==> src/rtl/if_id_buffer_if.sv <==
// -----------------------------------------------------------------------------
// if_id_buffer_if
// Handshake bundle between the fetch stage, the IF/ID buffer and decode.
//   Fetch side  : in_valid, in_instr, in_pc_inc2 -> buffer ; in_ready <- buffer
//   Decode side : out_valid, out_instr, out_pc_inc2 <- buffer ; out_ready -> buffer
//   Control     : flush -> buffer ; halt_seen, count <- buffer
// Modports: master = fetch/decode/control side, slave = the buffer itself.
// -----------------------------------------------------------------------------
interface if_id_buffer_if #(
   parameter int CNT_W = 2
);
   logic             in_valid;
   logic [15:0]      in_instr;
   logic [15:0]      in_pc_inc2;
   logic             in_ready;
   logic             out_valid;
   logic [15:0]      out_instr;
   logic [15:0]      out_pc_inc2;
   logic             out_ready;
   logic             flush;
   logic             halt_seen;
   logic [CNT_W-1:0] count;

   modport master (
      output in_valid, in_instr, in_pc_inc2, out_ready, flush,
      input  in_ready, out_valid, out_instr, out_pc_inc2, halt_seen, count
   );

   modport slave (
      input  in_valid, in_instr, in_pc_inc2, out_ready, flush,
      output in_ready, out_valid, out_instr, out_pc_inc2, halt_seen, count
   );
endinterface

==> src/rtl/if_id_buffer.sv <==
// -----------------------------------------------------------------------------
// if_id_buffer
// In-order FIFO of {instr, pc_inc2} pairs decoupling fetch from decode.
// Ports:
//   clk  - rising-edge clock
//   rst  - asynchronous active-low reset
//   bus  - if_id_buffer_if.slave: fetch push handshake, decode pop handshake,
//          synchronous flush, halt_seen flag and occupancy count
// Outputs are taken from registered state only: no in->out bypass, and
// in_ready never looks at out_ready, so a full buffer cannot pass through.
// Once a HALT (opcode 5'b00000) is accepted, further pushes are refused until
// flush or reset; the HALT itself still drains to decode.
// -----------------------------------------------------------------------------
module if_id_buffer #(
   parameter int          DEPTH     = 2,
   parameter int          CNT_W     = 2,
   parameter logic [15:0] NOP_INSTR = 16'h0800
) (
   input  logic          clk,
   input  logic          rst,
   if_id_buffer_if.slave bus
);
   // Pointers are one bit narrower than the count: DEPTH is a power of two,
   // so they wrap naturally and count disambiguates full from empty.
   localparam int PTR_W = CNT_W - 1;

   logic [PTR_W-1:0] rd_ptr_q, rd_ptr_d;
   logic [PTR_W-1:0] wr_ptr_q, wr_ptr_d;
   logic [CNT_W-1:0] count_q, count_d;
   logic             halt_q, halt_d;
   logic [15:0]      instr_q [DEPTH];
   logic [15:0]      pc_q    [DEPTH];

   logic full, empty, in_ready, push, pop, wr_en;

   assign full     = (count_q == CNT_W'(DEPTH));
   assign empty    = (count_q == '0);
   assign in_ready = ~full & ~halt_q;
   assign push     = bus.in_valid & in_ready;
   assign pop      = ~empty & bus.out_ready;
   // A flush discards a concurrent push, so don't touch storage either.
   assign wr_en    = push & ~bus.flush;

   always_comb begin
      rd_ptr_d = rd_ptr_q;
      wr_ptr_d = wr_ptr_q;
      count_d  = count_q;
      halt_d   = halt_q;
      if (bus.flush) begin
         rd_ptr_d = '0;
         wr_ptr_d = '0;
         count_d  = '0;
         halt_d   = 1'b0;
      end else begin
         if (push) wr_ptr_d = wr_ptr_q + PTR_W'(1);
         if (pop)  rd_ptr_d = rd_ptr_q + PTR_W'(1);
         case ({push, pop})
            2'b10:   count_d = count_q + CNT_W'(1);
            2'b01:   count_d = count_q - CNT_W'(1);
            default: count_d = count_q;
         endcase
         if (push && bus.in_instr[15:11] == 5'b00000) halt_d = 1'b1;
      end
   end

   always_ff @(posedge clk or negedge rst) begin
      if (!rst) begin
         rd_ptr_q <= '0;
         wr_ptr_q <= '0;
         count_q  <= '0;
         halt_q   <= 1'b0;
      end else begin
         rd_ptr_q <= rd_ptr_d;
         wr_ptr_q <= wr_ptr_d;
         count_q  <= count_d;
         halt_q   <= halt_d;
      end
   end

   // Storage needs no reset: entries are only visible while count covers them.
   always_ff @(posedge clk) begin
      if (wr_en) begin
         instr_q[wr_ptr_q] <= bus.in_instr;
         pc_q[wr_ptr_q]    <= bus.in_pc_inc2;
      end
   end

   assign bus.in_ready    = in_ready;
   assign bus.out_valid   = ~empty;
   assign bus.out_instr   = empty ? NOP_INSTR : instr_q[rd_ptr_q];
   assign bus.out_pc_inc2 = empty ? 16'h0000  : pc_q[rd_ptr_q];
   assign bus.halt_seen   = halt_q;
   assign bus.count       = count_q;
endmodule

==> src/flat_wrapper.sv <==
// flat-port wrapper written by rule: the top's interface ports become plain ports
module if_id_buffer_flat 
#(
   parameter int          DEPTH     = 2,
   parameter int          CNT_W     = 2,
   parameter logic [15:0] NOP_INSTR = 16'h0800
)
  (clk, rst, bus_in_valid, bus_in_instr, bus_in_pc_inc2, bus_out_ready, bus_flush, bus_in_ready, bus_out_valid, bus_out_instr, bus_out_pc_inc2, bus_halt_seen, bus_count);
  if_id_buffer_if #(.CNT_W(CNT_W)) bus_i ();
  input  logic clk;
  input  logic rst;
  input wire logic [$bits(bus_i.in_valid)-1:0] bus_in_valid;
  input wire logic [$bits(bus_i.in_instr)-1:0] bus_in_instr;
  input wire logic [$bits(bus_i.in_pc_inc2)-1:0] bus_in_pc_inc2;
  input wire logic [$bits(bus_i.out_ready)-1:0] bus_out_ready;
  input wire logic [$bits(bus_i.flush)-1:0] bus_flush;
  output wire logic [$bits(bus_i.in_ready)-1:0] bus_in_ready;
  output wire logic [$bits(bus_i.out_valid)-1:0] bus_out_valid;
  output wire logic [$bits(bus_i.out_instr)-1:0] bus_out_instr;
  output wire logic [$bits(bus_i.out_pc_inc2)-1:0] bus_out_pc_inc2;
  output wire logic [$bits(bus_i.halt_seen)-1:0] bus_halt_seen;
  output wire logic [$bits(bus_i.count)-1:0] bus_count;
  assign bus_i.in_valid = bus_in_valid;
  assign bus_i.in_instr = bus_in_instr;
  assign bus_i.in_pc_inc2 = bus_in_pc_inc2;
  assign bus_i.out_ready = bus_out_ready;
  assign bus_i.flush = bus_flush;
  assign bus_in_ready = bus_i.in_ready;
  assign bus_out_valid = bus_i.out_valid;
  assign bus_out_instr = bus_i.out_instr;
  assign bus_out_pc_inc2 = bus_i.out_pc_inc2;
  assign bus_halt_seen = bus_i.halt_seen;
  assign bus_count = bus_i.count;
  if_id_buffer #(.DEPTH(DEPTH), .CNT_W(CNT_W), .NOP_INSTR(NOP_INSTR)) u_core (.clk(clk), .rst(rst), .bus(bus_i));
endmodule
==> config.mk <==
export PLATFORM = ihp-sg13g2
export DESIGN_NAME = if_id_buffer_flat
export DESIGN_NICKNAME = d
export VERILOG_FILES = /design/src/rtl/if_id_buffer_if.sv /design/src/rtl/if_id_buffer.sv /design/src/flat_wrapper.sv
export SDC_FILE = /design/constraint.sdc
export NUM_CORES = 1
export LEC_CHECK = 0
export BUFFER_PORTS_ARGS = -buffer_cell sg13g2_buf_1
export CAP_MARGIN = 25
export CORE_MARGIN = 22
export CORE_UTILIZATION = 46
export DETAILED_ROUTE_END_ITERATION = 16
export PLACE_DENSITY = 0.68
export REMOVE_ABC_BUFFERS = 1
export SLEW_MARGIN = 20
export SYNTH_ARGS = -nofsm -noshare
export SYNTH_HDL_FRONTEND = slang
export SYNTH_SLANG_ARGS = --single-unit
==> constraint.sdc <==
create_clock -name clk -period 1.7 [get_ports clk]
set_input_delay 0.255 -clock clk [delete_from_list [all_inputs] [get_ports clk]]
set_output_delay 0.255 -clock clk [all_outputs]
set_load 0.02 [all_outputs]
# == Word-level counts from Yosys, hierarchy flattened ==
# Memory sizes are Yosys's and may differ from the RTL's.
# Index checks and enable logic that the tools add are counted.
# classes
n_reduce_logical,7
bitwise_logic,8
n_eq_ne,3
n_mux,12
addsub,4
# op_table
cell,n
2-to-1 mux 16 bit,2
2-to-1 mux 1 bit,8
nonzero test 2 bit,3
zero test 5 bit,1
bitwise AND 1 bit,4
"equality test 2 bit, second input constant",2
inverter 1 bit,4
case mux 2 bit (2 select lines),1
nonzero test 3 bit,1
"adder 1 bit, second input constant",2
"adder 2 x 1 -> 2 bit, second input constant",1
"equality test 2 x 1 -> 1 bit, second input constant",1
zero test 2 bit,1
2-to-1 mux 2 bit,1
"subtractor 2 x 1 -> 2 bit, second input constant",1
logical AND 1 bit,1
# word_totals
memories,2
ramBits,64
wordCells,40
inputBits,37
register_bits,5
# mem_list
memory,depth,word_bits,rd,rd_ports_with_merged_regs,write_ports,line_no,source
u_core.instr_q,2,16,1,0,1,if_id_buffer.sv:31,logic [15:0] instr_q [DEPTH];
u_core.pc_q,2,16,1,0,1,if_id_buffer.sv:32,logic [15:0] pc_q [DEPTH];

# == Logic depth before layout (Yosys ltp) ==
# Gate-level depths: netlist of the first run.
# logic_depth
ltp_word,7
ltp_mapped,4
mapped_depth_nobuf,4

# == Least setup slack after synthesis of the first run ==
# OpenSTA, ideal clock, no wires.
# synth_timing
path_kind,reg2reg
startpoint,register u_core.count_q[1] (netlist: u_core.bus.count[1])
endpoint,memory u_core.instr_q[0][10]
setup_slack_ns,0.559
required_time_ns,1.578
stages_incl_launch_ff,5
t_arrival_ns,1.019
n_path_buf,1
period_less_slack_ns,1.141
path_cell_list,dfrbpq_1 > nor2b_2 > nor4_2 > buf_8 > mux2_1
# synth_via
elab_chain_cells,7
# synth_lines
element,line_no,source
from (decl),if_id_buffer.sv:29,"logic [CNT_W-1:0] count_q, count_d;"
from (signal assigned),if_id_buffer.sv:75,count_q <= count_d;
equality test 2 bit,if_id_buffer.sv:36,assign full = (count_q == CNT_W'(DEPTH));
inverter 1 bit,if_id_buffer.sv:38,assign in_ready = ~full & ~halt_q;
bitwise AND 1 bit,if_id_buffer.sv:38,
bitwise AND 1 bit,if_id_buffer.sv:39,assign push = bus.in_valid & in_ready;
bitwise AND 1 bit,if_id_buffer.sv:42,assign wr_en = push & ~bus.flush;
2-to-1 mux 1 bit,if_id_buffer.sv:82,if (wr_en) begin
2-to-1 mux 1 bit (not written as such),if_id_buffer.sv:83,instr_q[wr_ptr_q] <= bus.in_instr;
to (decl),if_id_buffer.sv:31,
# No other way between the ends.

# == Worst setup path in the final report of the first run ==
# layout_timing
startpoint,register u_core.count_q[0] (netlist: u_core.bus.count[0])
endpoint,output bus_out_pc_inc2[14]
# layout_via
elab_chain_cells,2
# layout_lines
element,line_no,source
zero test 2 bit,if_id_buffer.sv:37,assign empty = (count_q == '0);
2-to-1 mux 16 bit,if_id_buffer.sv:91,assign bus.out_pc_inc2 = empty ? 16'h0000 : pc_q[rd_ptr_q];
to (decl),flat_wrapper.sv:20,output wire logic [$bits(bus_i.out_pc_inc2)-1:0] bus_out_pc_inc2;
# No other way between the ends.

==> results of run 1 <==
## worst max-delay path: stages, from the launching register on
cell and delay, ns:
dfrbpq_1 0.23, nor2_2 0.14, buf_2 0.17, buf_1 0.18, a21oi_1 0.08, buf_1 0.13
## cells in the final DEF, fill, tap and decap left out
master / instances
tiehi: 64
nand2b_1: 34
o21ai_1: 4
nor2b_2: 1
a22oi_1: 1
or2_1: 1
a21o_1: 1
nand2_1: 32
nor4_2: 2
buf_2: 6
nor4_1: 1
a21oi_1: 36
nand3b_1: 3
nor2_1: 1
buf_4: 3
buf_1: 92
or3_1: 1
nand3_1: 1
nor2b_1: 4
inv_1: 15
buf_8: 16
dfrbpq_1: 69
mux2_1: 64
nor2_2: 1
## worst min path at each step
stage | startpoint | to | cells after the start
3_3_place_gp | u_core.instr_q[0][12] | u_core.instr_q[0][12] | 1
6_report | bus_in_pc_inc2[2] | u_core.pc_q[0][2] | 2
4_1_cts | bus_in_pc_inc2[2] | u_core.pc_q[0][2] | 2
5_1_grt | bus_in_pc_inc2[2] | u_core.pc_q[0][2] | 2
2_1_floorplan | u_core.instr_q[1][14] | u_core.instr_q[1][14] | 1
3_5_place_dp | u_core.instr_q[1][14] | u_core.instr_q[1][14] | 1
## report_power, final
group          switching (mW)  total, mW  internal (mW)
logic                   0.249      0.556          0.306
clock network           0.459       1.19          0.728
registers               0.131       2.82           2.69
total                   0.839       4.56           3.72
## layout make-up
class	instances	area share
clock inverters	11	0.008148
clock buffers	17	0.05333
multi-input cells	188	0.3101
repair buffers	100	0.1022
tie cells	64	0.06321
inverters	4	0.002963
flip-flops and latches	69	0.4600
## cells by family (layout without fill, tap and decap cells)
group / count (synthesis) / count (layout)
simple gates: 82 / 82
mux: 64 / 64
flops: 69 / 69
other cells: 1 / 64
buf+inv: 20 / 132
compound gates: 42 / 42
## sequential cells by signal (all words and copies together), names as in the netlist
register,cells
u_core.instr_q,32
u_core.pc_q,32
u_core.bus.count,2
u_core.bus.halt_seen,1
u_core.rd_ptr_q,1
u_core.wr_ptr_q,1
## metal layers
metal | vias up | global-route usage | share of wire
Metal1 | 1281 | - | -
Metal2 | 1001 | 0.1477 | 0.52
Metal3 | 9 | 0.1043 | 0.47
Metal4 | 0 | 0 | 0.0046
Metal5 | - | 0 | 0
## metrics by stage
step,worst slack (ns),utilization
6_report,0.1823,0.5943
5_1_grt,0.04354,0.5943
4_1_cts,0.05614,0.5940
3_5_place_dp,0.2366,0.5574
3_3_place_gp,0.3069,0.5574
2_1_floorplan,-0.2039,-
==> results by group, run 1 <==
Layout
  • Reg area: approximately 0.0034 mm^2
  • Fin area: around 0.0073 mm^2
  • Non-Filler Instances: about 450
  • Multi-input gate area: 0.002279 mm^2
  • Ratio of cells with drive above 1 in the final layout: 0.06402
  • Area grow syn2layout: 24.58%
  • Fillers: 658
  • # diodes: 0
  • Layout Nets: approximately 480

CTS
  • Max Root-Sink Buffers: 2
  • TritonCTS Buffers: 17
  • CTS H-Tree Depth: 4
  • Worst-skew pair later-pin latency: 0.33 ns
  • Reg clk slew, reported paths: 0.03 ns
  • CTS hold repair buffers: 0
  • CTS tree: done
  • Postcts setup bufs: 0
  • CTS Sinks: 69
  • Root Driver: buf_4
  • Post_cts resized: 0

Flow run
  • Max_cap viols: 0

Power
  • Leak: ~350 nW
  • VDD IR max: around 5 mV
  • Power per cell area: between 600 and 700 mW/mm^2
  • Final Total Pwr: approximately 4.6 mW

STA
  • RSZ-0062 raised after global routing: false
  • Max-fanout violation count: 1
  • Worst-Margin Slew: around 0.42 ns
  • Final setup TNS: 0 ns
  • Final Slew Violations: 0
  • Setup Skew: about 0.0025 ns
  • Fin Hold WS: between 0.1 and 0.15 ns
  • Relative slew slack: 0.8312
  • Fin crit period: around 1.5 ns
  • Hold Fails Final Rpt: 0
  • Max Clk Rate: ~0.66 GHz
  • Final number of setup-violating endpoints: 0
  • Final period util: 0.8928

Routing
  • Initial DRT Pass Iterations: 4
  • DRC viols: 0
  • Iter 0 DRT Violations: a little over 70
  • Via count: 2291
  • Metal3 WL: ~5.0 mm
  • Vias/cell: around 5.1
  • Metal2 Wirelength: 5.520 mm
  • Metal4 WL: roughly 50 um
  • Post-route ant nets: 0
  • WL per Instance: roughly 23 um
  • Wirelength, routed: about 11 mm

GRT
  • GR Util All Layers: 0.06175
  • First-pass GRT wire length: approximately 17 mm
  • Largest net degree at the start of global routing: 17
  • Antenna violations before repair: 0
  • Grt total ovfl: 0
  • Vias in the first global route: 2660

Yosys
  • Top cell type's share of synthesized area: 0.5731
  • Synthesis Warnings: 1
  • Cell variety after synth: 21
  • Simple-gate share of the synthesized area: 0.1233
  • Compound-cell area share of the yosys netlist: 0.06551
  • Post-synthesis mux area share: 0.1969
  • Cell taking the most area after synthesis: dfrbpq_1
  • Area contributors post-synth: dfrbpq_1, mux2_1, a21oi_1
  • Post-Synthesis Mean Instance Area: roughly 21 um^2
  • Main flop type after synthesis: dfrbpq_1
  • Xor/xnor cell area share of the yosys netlist: 0
  • Yosys reg bits: a little under 70
  • Sequential area share after synthesis: 0.5731
  • Mapped Cells: around 280
  • Most numerous cell in the Yosys netlist: dfrbpq_1
  • Netlist Area Pre-Place: approximately 0.0059 mm^2
  • Post-synth top cells: dfrbpq_1, mux2_1, a21oi_1
  • Largest family of logic cells by synthesized area: multiplexers

Place
  • Placed cell area: a little under 0.007 mm^2
  • GPL Wtd Cong: a little over 0.5
  • Cell total after placement: 425
  • I/O Buffers: 73
  • Hpwl dp: 8.269 mm

Setup path
  • R2R Path Start: u_core.bus.count[0]
  • CP Launch Type: flop
  • Reg2Reg Depth: 4
  • Critical path endpoint: bus_out_pc_inc2[14]
  • WS Path Type: flop to output pin
  • Critical path capture point type: output pin
  • Reg-to-reg endpoint: u_core.pc_q[0][3]
  • Worst EP required: about 1.4 ns
  • Critical Path Start: u_core.bus.count[0]
  • Crit path DAT: ~1.3 ns
  • Reg2reg setup slack: around 0.38 ns
  • Max FO, Critical Path: 8

Worst hold path
  • Hold Crit Class: input port to flop

Die
  • Cell row count: 29
  • Die X: ~160 um
  • Die area: between 0.02 and 0.025 mm^2
  • # Taps: 0
  • Core area: between 0.01 and 0.015 mm^2
  • Die height: 157.2 um
  • I/O pin count: 74
  • Initial core utilization: 0.4770

Outcome
  • Status: complete, but fails checks
  • Failing checks: fanout limit
(Power assumes the default switching activity.)
==> inputs of run 2 (changes only) <==
==> constraint.sdc (replaced) <==
create_clock -name clk -period 1.8 [get_ports clk]
set_input_delay 0.27 -clock clk [delete_from_list [all_inputs] [get_ports clk]]
set_output_delay 0.27 -clock clk [all_outputs]
set_load 0.02 [all_outputs]
==> results by group, run 2 (synthesis results as in run 1) <==
GRT
  • GRT Metal3 Usage: 0.1049 (was 0.1043)
  • First-pass GRT wire length: 16.54 mm (was 16.59 mm)
  • GR Util All Layers: 0.06129 (was 0.06175)
  • Largest net degree at the start of global routing: 17 (unchanged)
  • GR Util Metal2: 0.1448 (was 0.1477)
  • Grt total ovfl: 0 (unchanged)
  • Grt Metal4 use: 0 (unchanged)
  • Vias in the first global route: 2606 (was 2660)
  • Busiest grt layer: Metal2 (unchanged)
  • Antenna violations before repair: 0 (unchanged)

Power
  • Switch Pwr: 0.7838 mW (was 0.8389 mW)
  • Gate power share: 0.122 (about the same)
  • Internal power: 3.518 mW (was 3.723 mW)
  • VDD IR max: 4.695 mV (was 5.014 mV)
  • Power per cell area: 582.5 mW/mm^2 (was 620.9 mW/mm^2)
  • Leak: 351.0 nW (was 353.0 nW)
  • Net Sw Frac: 0.1822 (was 0.1839)
  • Clock Power Share: 0.259 (was 0.260)
  • Final Total Pwr: 4.302 mW (was 4.562 mW)
  • Seq pwr share: 0.619 (was 0.618)

Place
  • I/O Buffers: 73 (unchanged)
  • Cell total after placement: 429 (was 425)
  • Hpwl dp: 8.274 mm (was 8.269 mm)
  • GPL Wtd Cong: 0.5112 (was 0.5108)

Layout
  • Fillers: 654 (was 658)
  • Layout Nets: 485 (was 481)
  • Non-Filler Instances: 457 (was 453)
  • Ratio of cells with drive above 1 in the final layout: 0.06127 (was 0.06402)
  • Commonest non-fill, non-tap cells in the layout: buf_1, dfrbpq_1, mux2_1, tiehi, a21oi_1 (unchanged)
  • Area grow syn2layout: 25.19% (was 24.58%)
  • # diodes: 0 (unchanged)
  • Most common cell after layout, fill and taps aside: buf_1 (unchanged)

Die
  • Core area: 0.01237 mm^2 (unchanged)
  • Initial core utilization: 0.4770 (unchanged)
  • Die area: 0.02472 mm^2 (unchanged)
  • # Taps: 0 (unchanged)
  • I/O pin count: 74 (unchanged)
  • Die height: 157.2 um (unchanged)
  • Die X: 157.2 um (unchanged)
  • Cell row count: 29 (unchanged)

STA
  • Max Clk Rate: 0.6560 GHz
  • Worst-Margin Slew: 0.2769 ns (was 0.4233 ns)
  • Final Slew Violations: 0 (unchanged)
  • Relative slew slack: 0.8896 (was 0.8312)
  • RSZ-0062 raised after global routing: false (unchanged)
  • Max-fanout violation count: 1 (unchanged)
  • Hold Fails Final Rpt: 0 (unchanged)
  • Final setup TNS: 0 ns (unchanged)
  • Fin crit period: 1.524 ns
  • Final period util: 0.8469
  • Final number of setup-violating endpoints: 0 (unchanged)
  • Setup Skew: 0.005948 ns (was 0.002524 ns)

CTS
  • CTS tree: done (unchanged)
  • Postcts setup bufs: 0 (unchanged)
  • TritonCTS Buffers: 17 (unchanged)
  • CTS H-Tree Depth: 4 (unchanged)
  • Worst-skew pair later-pin latency: 0.33 ns (about the same)
  • Post_cts resized: 0 (unchanged)
  • Root Driver: buf_4 (unchanged)
  • Max Root-Sink Buffers: 2 (unchanged)
  • CTS Sinks: 69 (unchanged)
  • CTS hold repair buffers: 0 (unchanged)
  • Reg clk slew, reported paths: 0.03 ns (about the same)

Routing
  • Metal4 WL: 49 um (unchanged)
  • Wirelength, routed: 10.49 mm (was 10.56 mm)
  • Vias/cell: 5.042 (was 5.057)
  • WL per Instance: 22.96 um (was 23.32 um)
  • Metal3 WL: 4.905 mm (was 4.992 mm)
  • Iter 0 DRT Violations: 74 (was 71)
  • Via count: 2304 (was 2291)
  • Metal2 Wirelength: 5.537 mm (was 5.520 mm)
  • Initial DRT Pass Iterations: 4 (unchanged)
  • DRC viols: 0 (unchanged)
  • Post-route ant nets: 0 (unchanged)

Outcome
  • Failing checks: fanout limit (unchanged)
  • Status: complete, but fails checks (unchanged)

Flow run
  • Max_cap viols: 0 (unchanged)

Setup path
  • Critical path capture point type: output pin (unchanged)
  • Worst EP required: 1.53 ns (was 1.44 ns)
  • WS Path Type: flop to output pin (unchanged)
  • Max FO, Critical Path: 8 (unchanged)
  • Crit path DAT: 1.25 ns (was 1.26 ns)
  • CP Launch Type: flop (unchanged)

Worst hold path
  • Hold Crit Class: input port to flop (unchanged)
-- run 2: final timing paths --
kind / start / end / slack (ns) / cells past startpoint
min in group asynchronous: rst / u_core.bus.halt_seen / 0.20 / 1
setup / recovery: u_core.bus.count[0] / bus_out_instr[4] / 0.28 / 5
setup reg to reg: u_core.bus.count[0] / u_core.pc_q[0][13] / 0.46 / 5
max in group asynchronous: rst / u_core.rd_ptr_q / 1.57 / 1
hold reg to reg: u_core.instr_q[1][13] / u_core.instr_q[1][13] / 0.32 / 1
hold / removal: bus_in_pc_inc2[2] / u_core.pc_q[1][2] / 0.14 / 2
-- run 2: power groups by stage --
| stage | combinational, mW | sequential (mW) | clock (mW) |
|---|---|---|---|
| 2_1_floorplan | 0.390 | 2.65 | 0 |
| 3_3_place_gp | 0.515 | 2.68 | 0 |
| 3_5_place_dp | 0.526 | 2.68 | 0 |
| 4_1_cts | 0.532 | 2.67 | 1.14 |
| 5_1_grt | 0.590 | 2.69 | 1.19 |
| 6_report | 0.525 | 2.66 | 1.11 |
-- run 2: stage by stage --
stage          utilization  setup slack (ns)  hold WS [ns]  area, um^2
2_1_floorplan            -           -0.1039        0.2995        6142
3_3_place_gp        0.5604            0.3746        0.3080        6929
3_5_place_dp        0.5604            0.3079        0.3101        6929
4_1_cts             0.5969            0.1075        0.1268        7381
5_1_grt             0.5972            0.1458        0.1168        7385
6_report            0.5972            0.2756        0.1354        7385
-- run 2: final cells by class --
cell class	instances	area, um^2	share of cell area
Multi-Input combinational cell	188	2279	0.3086
Timing Repair Buffer	104	787.5	0.1066
Inverter	4	21.77	0.002948
Tie cell	64	464.5	0.06290
Sequential cell	69	3380	0.4577
Clock inverter	11	59.88	0.008108
Clock buffer	17	391.9	0.05307
-- run 2: layer usage --
| metal | part of all wire | up-vias |
|---|---|---|
| Metal2 | 0.53 | 996 |
| Metal1 | - | 1296 |
| Metal4 | 0.0047 | 0 |
| Metal5 | 0 | - |
| Metal3 | 0.47 | 12 |
-- run 2: worst max-delay path: stages (launching register included) --
cell and delay [ns]:
dfrbpq_1 0.23, nor2_2 0.17, buf_2 0.19, buf_2 0.16
a21oi_1 0.06, buf_1 0.12
==> inputs of run 3 (changes only) <==
--- a/config.mk
+++ b/config.mk
@@ -5,6 +5,7 @@
 export SDC_FILE = /design/constraint.sdc
 export NUM_CORES = 1
 export LEC_CHECK = 0
+export ABC_AREA = 1
 export BUFFER_PORTS_ARGS = -buffer_cell sg13g2_buf_1
 export CAP_MARGIN = 25
 export CORE_MARGIN = 22
==> constraint.sdc (replaced) <==
create_clock -name clk -period 1.44 [get_ports clk]
set_input_delay 0.216 -clock clk [delete_from_list [all_inputs] [get_ports clk]]
set_output_delay 0.216 -clock clk [all_outputs]
set_load 0.02 [all_outputs]
==> results by group, run 3 <==
Outcome
  • Status: complete, but fails checks (unchanged)
  • Failing checks: fanout limit (unchanged)

Power
  • VDD IR max: 8.780 mV (was 4.695 mV)
  • Gate power share: 0.278 (was 0.122)
  • Switch Pwr: 2.074 mW (was 0.7838 mW)
  • Clock Power Share: 0.186 (was 0.259)
  • Internal power: 5.415 mW (was 3.518 mW)
  • Power per cell area: 987.2 mW/mm^2 (was 582.5 mW/mm^2)
  • Seq pwr share: 0.536 (was 0.619)
  • Final Total Pwr: 7.489 mW (was 4.302 mW)
  • Net Sw Frac: 0.2769 (was 0.1822)
  • Leak: 334.0 nW (was 351.0 nW)

Setup path
  • Crit path DAT: 1.14 ns (was 1.25 ns)
  • WS Path Type: flop to output pin (unchanged)
  • Max FO, Critical Path: 6 (was 8)
  • CP Cell Sequence: inv_2, nand2_2, buf_8, buf_1, o21ai_1, a21oi_1, buf_1 (was nor2_2, buf_2, buf_2, a21oi_1, buf_1)
  • Worst EP required: 1.22 ns (was 1.53 ns)
  • Slowest cell on the critical path: dfrbpq_2 (was dfrbpq_1)
  • Worst Path Buf+Inv: 4 (was 3)
  • Critical path capture point type: output pin (unchanged)
  • CP Launch Type: flop (unchanged)
  • Most common cell on crit path: buf_1 (was buf_2)
  • Family with the most delay on the worst path: buffers and inverters (unchanged)
  • Worst path max stage delay: 0.21 ns (was 0.23 ns)

Layout
  • Ratio of cells with drive above 1 in the final layout: 0.08916 (was 0.06127)
  • Fin area: 0.007586 mm^2 (was 0.007385 mm^2)
  • # diodes: 0 (unchanged)
  • Multi-input gate area: 0.001891 mm^2 (was 0.002279 mm^2)
  • Commonest non-fill, non-tap cells in the layout: o21ai_1, buf_1, inv_1 (was buf_1, dfrbpq_1, mux2_1, tiehi, a21oi_1)
  • Area grow syn2layout: 28.88% (was 25.19%)
  • Most common cell after layout, fill and taps aside: o21ai_1 (was buf_1)
  • Layout Nets: 600 (was 485)
  • Fin util: 0.6135 (was 0.5972)
  • Fillers: 693 (was 654)
  • Reg area: 0.003384 mm^2 (was 0.003380 mm^2)

STA
  • Setup Skew: 0.005082 ns (was 0.005948 ns)
  • Worst-Margin Slew: 0.2203 ns (was 0.2769 ns)
  • Max Clk Rate: ~0.74 GHz
  • Final setup TNS: 0 ns (unchanged)
  • Max-fanout violation count: 1 (unchanged)
  • Final worst slack: 0.08241 ns (was 0.2756 ns)
  • Final Slew Violations: 0 (unchanged)
  • Final number of setup-violating endpoints: 0 (unchanged)
  • Hold Fails Final Rpt: 0 (unchanged)
  • Final period util: 0.9428
  • Relative slew slack: 0.9122 (was 0.8896)
  • RSZ-0062 raised after global routing: false (unchanged)
  • Fin crit period: about 1.4 ns

CTS
  • Reg clk slew, reported paths: 0.03 ns (about the same)
  • CTS Sinks: 69 (unchanged)
  • CTS tree: done (unchanged)
  • Max Root-Sink Buffers: 2 (unchanged)
  • Root Driver: buf_4 (unchanged)
  • Worst-skew pair later-pin latency: 0.33 ns (about the same)
  • CTS hold repair buffers: 0 (unchanged)
  • TritonCTS Buffers: 17 (unchanged)
  • CTS H-Tree Depth: 4 (unchanged)

Die
  • Die height: 157.1 um (was 157.2 um)
  • Initial core utilization: 0.4760 (was 0.4770)
  • # Taps: 0 (unchanged)
  • I/O pin count: 74 (unchanged)
  • Die area: 0.02469 mm^2 (was 0.02472 mm^2)
  • Core area: 0.01237 mm^2 (unchanged)
  • Cell row count: 29 (unchanged)
  • Die X: 157.1 um (was 157.2 um)

Worst hold path
  • Hold Crit Class: input port to flop (unchanged)

Place
  • Post-Place Worst Slack: 0.1291 ns (was 0.3079 ns)
  • GPL Wtd Cong: 0.5210 (was 0.5112)
  • I/O Buffers: 73 (unchanged)
  • Placed cell area: 0.007005 mm^2 (was 0.006929 mm^2)
  • Hpwl dp: 8.748 mm (was 8.274 mm)

GRT
  • Vias in the first global route: 2940 (was 2606)
  • Antenna violations before repair: 0 (unchanged)
  • Grt total ovfl: 0 (unchanged)
  • Largest net degree at the start of global routing: 17 (unchanged)
  • GR Util All Layers: 0.06275 (was 0.06129)
  • First-pass GRT wire length: 17.25 mm (was 16.54 mm)

Yosys
  • Post-synth top cells: o21ai_1, nand2_1, inv_1 (was dfrbpq_1, mux2_1, a21oi_1)
  • Area contributors post-synth: dfrbpq_1, o21ai_1, nand2_1 (was dfrbpq_1, mux2_1, a21oi_1)
  • Synthesis Warnings: 1 (unchanged)
  • Cell variety after synth: 19 (was 21)
  • Most numerous cell in the Yosys netlist: o21ai_1 (was dfrbpq_1)
  • Mapped Cells: 385 (was 278)
  • Netlist Area Pre-Place: 0.005886 mm^2 (was 0.005899 mm^2)
  • Sequential area share after synthesis: 0.5743 (was 0.5731)
  • Post-Synthesis Mean Instance Area: 15.29 um^2 (was 21.22 um^2)
  • Yosys reg bits: 69 (unchanged)
  • Cell taking the most area after synthesis: dfrbpq_1 (unchanged)
  • Top cell type's share of synthesized area: 0.5743 (was 0.5731)
  • Main flop type after synthesis: dfrbpq_1 (unchanged)

Routing
  • WL per Instance: 19.33 um (was 22.96 um)
  • Vias/cell: 4.958 (was 5.042)
  • Wirelength, routed: 11.06 mm (was 10.49 mm)
  • Via count: 2836 (was 2304)
  • Iter 0 DRT Violations: 98 (was 74)
  • Initial DRT Pass Iterations: 4 (unchanged)
  • DRC viols: 0 (unchanged)
  • Post-route ant nets: 0 (unchanged)

Flow run
  • Max_cap viols: 0 (unchanged)
==> run 3: changes by cell type after synthesis, moves of 2 or more <==
cell and change:
buf_4 +6, buf_8 -6, inv_1 +66, nand3b_1 -2, nor4_2 -2, buf_2 +7, o21ai_1 +92, nor2b_1 -3
nand2_1 +41, nand3_1 +6, mux2_1 -64, nand2b_1 -34
==> run 3: power groups by stage <==
stage | combinational [mW] | sequential (mW) | clock (mW)
floorplan | 1.25 | 3.97 | 0
global placement | 1.90 | 4.02 | 0
detailed placement | 1.95 | 4.04 | 0
CTS | 2.02 | 4.02 | 1.43
global route | 2.34 | 4.08 | 1.50
finish | 2.08 | 4.02 | 1.39
==> run 3: cell type report <==
class	count	share of cell area
Inverter	71	0.05262
Multi-Input combinational cell	221	0.2492
Clock inverter	11	0.007893
Clock buffer	17	0.05166
Timing Repair Buffer	119	0.1313
Sequential cell	69	0.4461
Tie cell	64	0.06123
==> run 3: cell families (layout without fill, tap and decap cells) <==
family                 Yosys count  after routing  share of synthesized area
buffers and inverters           94            218                     0.1039
AO/OA/AOI/OAI                  131            131                     0.2019
flip-flops                      69             69                     0.5743
XOR/XNOR                         1              1                   0.002466
AND/OR/NAND/NOR                 89             89                     0.1162
other                            1             64                   0.001233
==> run 3: path summary, 6_finish.rpt <==
| check | to | depth (start not counted) | from | slack (ns) |
|---|---|---|---|---|
| max | bus_out_instr[13] | 7 | u_core.bus.count[1] | 0.08 |
| min | u_core.bus.halt_seen | 2 | bus_flush | 0.04 |
| max reg2reg | u_core.pc_q[0][1] | 7 | u_core.bus.count[0] | 0.14 |
| min reg2reg | u_core.instr_q[0][7] | 2 | u_core.instr_q[0][7] | 0.29 |
| max in group asynchronous | u_core.wr_ptr_q | 1 | rst | 1.25 |
| min in group asynchronous | u_core.bus.count[0] | 1 | rst | 0.16 |
==> run 3: timing repair <==
| action | CTS | global route |
|---|---|---|
| setup endpoints to repair | 31 | 29 |
| gates cloned | 0 | 0 |
| gates resized for setup | 19 | 11 |
| pin swaps | 1 | 1 |
| setup buffers | 1 | 6 |
==> run 3: worst reg2reg max path: cells and delay by family (launching register included) <==
| family | cells | stage delay [ns] |
|---|---|---|
| simple gates | 3 | 0.39 |
| compound gates | 1 | 0.13 |
| flops | 1 | 0.21 |
| buf+inv | 3 | 0.43 |
==> run 3: per-stage QoR <==
step           std cells  hold slack, ns
6_report             572         0.03890
5_1_grt              572         0.01302
4_1_cts              566         0.01901
3_5_place_dp         537          0.2811
3_3_place_gp         537          0.2778
2_1_floorplan        425          0.2679
==> run 3: metal layers <==
layer | track usage | wire length (um) | up-vias
Metal1 | - | - | 1583
Metal2 | 0.1486 | 5735 | 1230
Metal3 | 0.1071 | 5229 | 21
Metal4 | 0 | 90 | 2
Metal5 | 0 | 2 | -
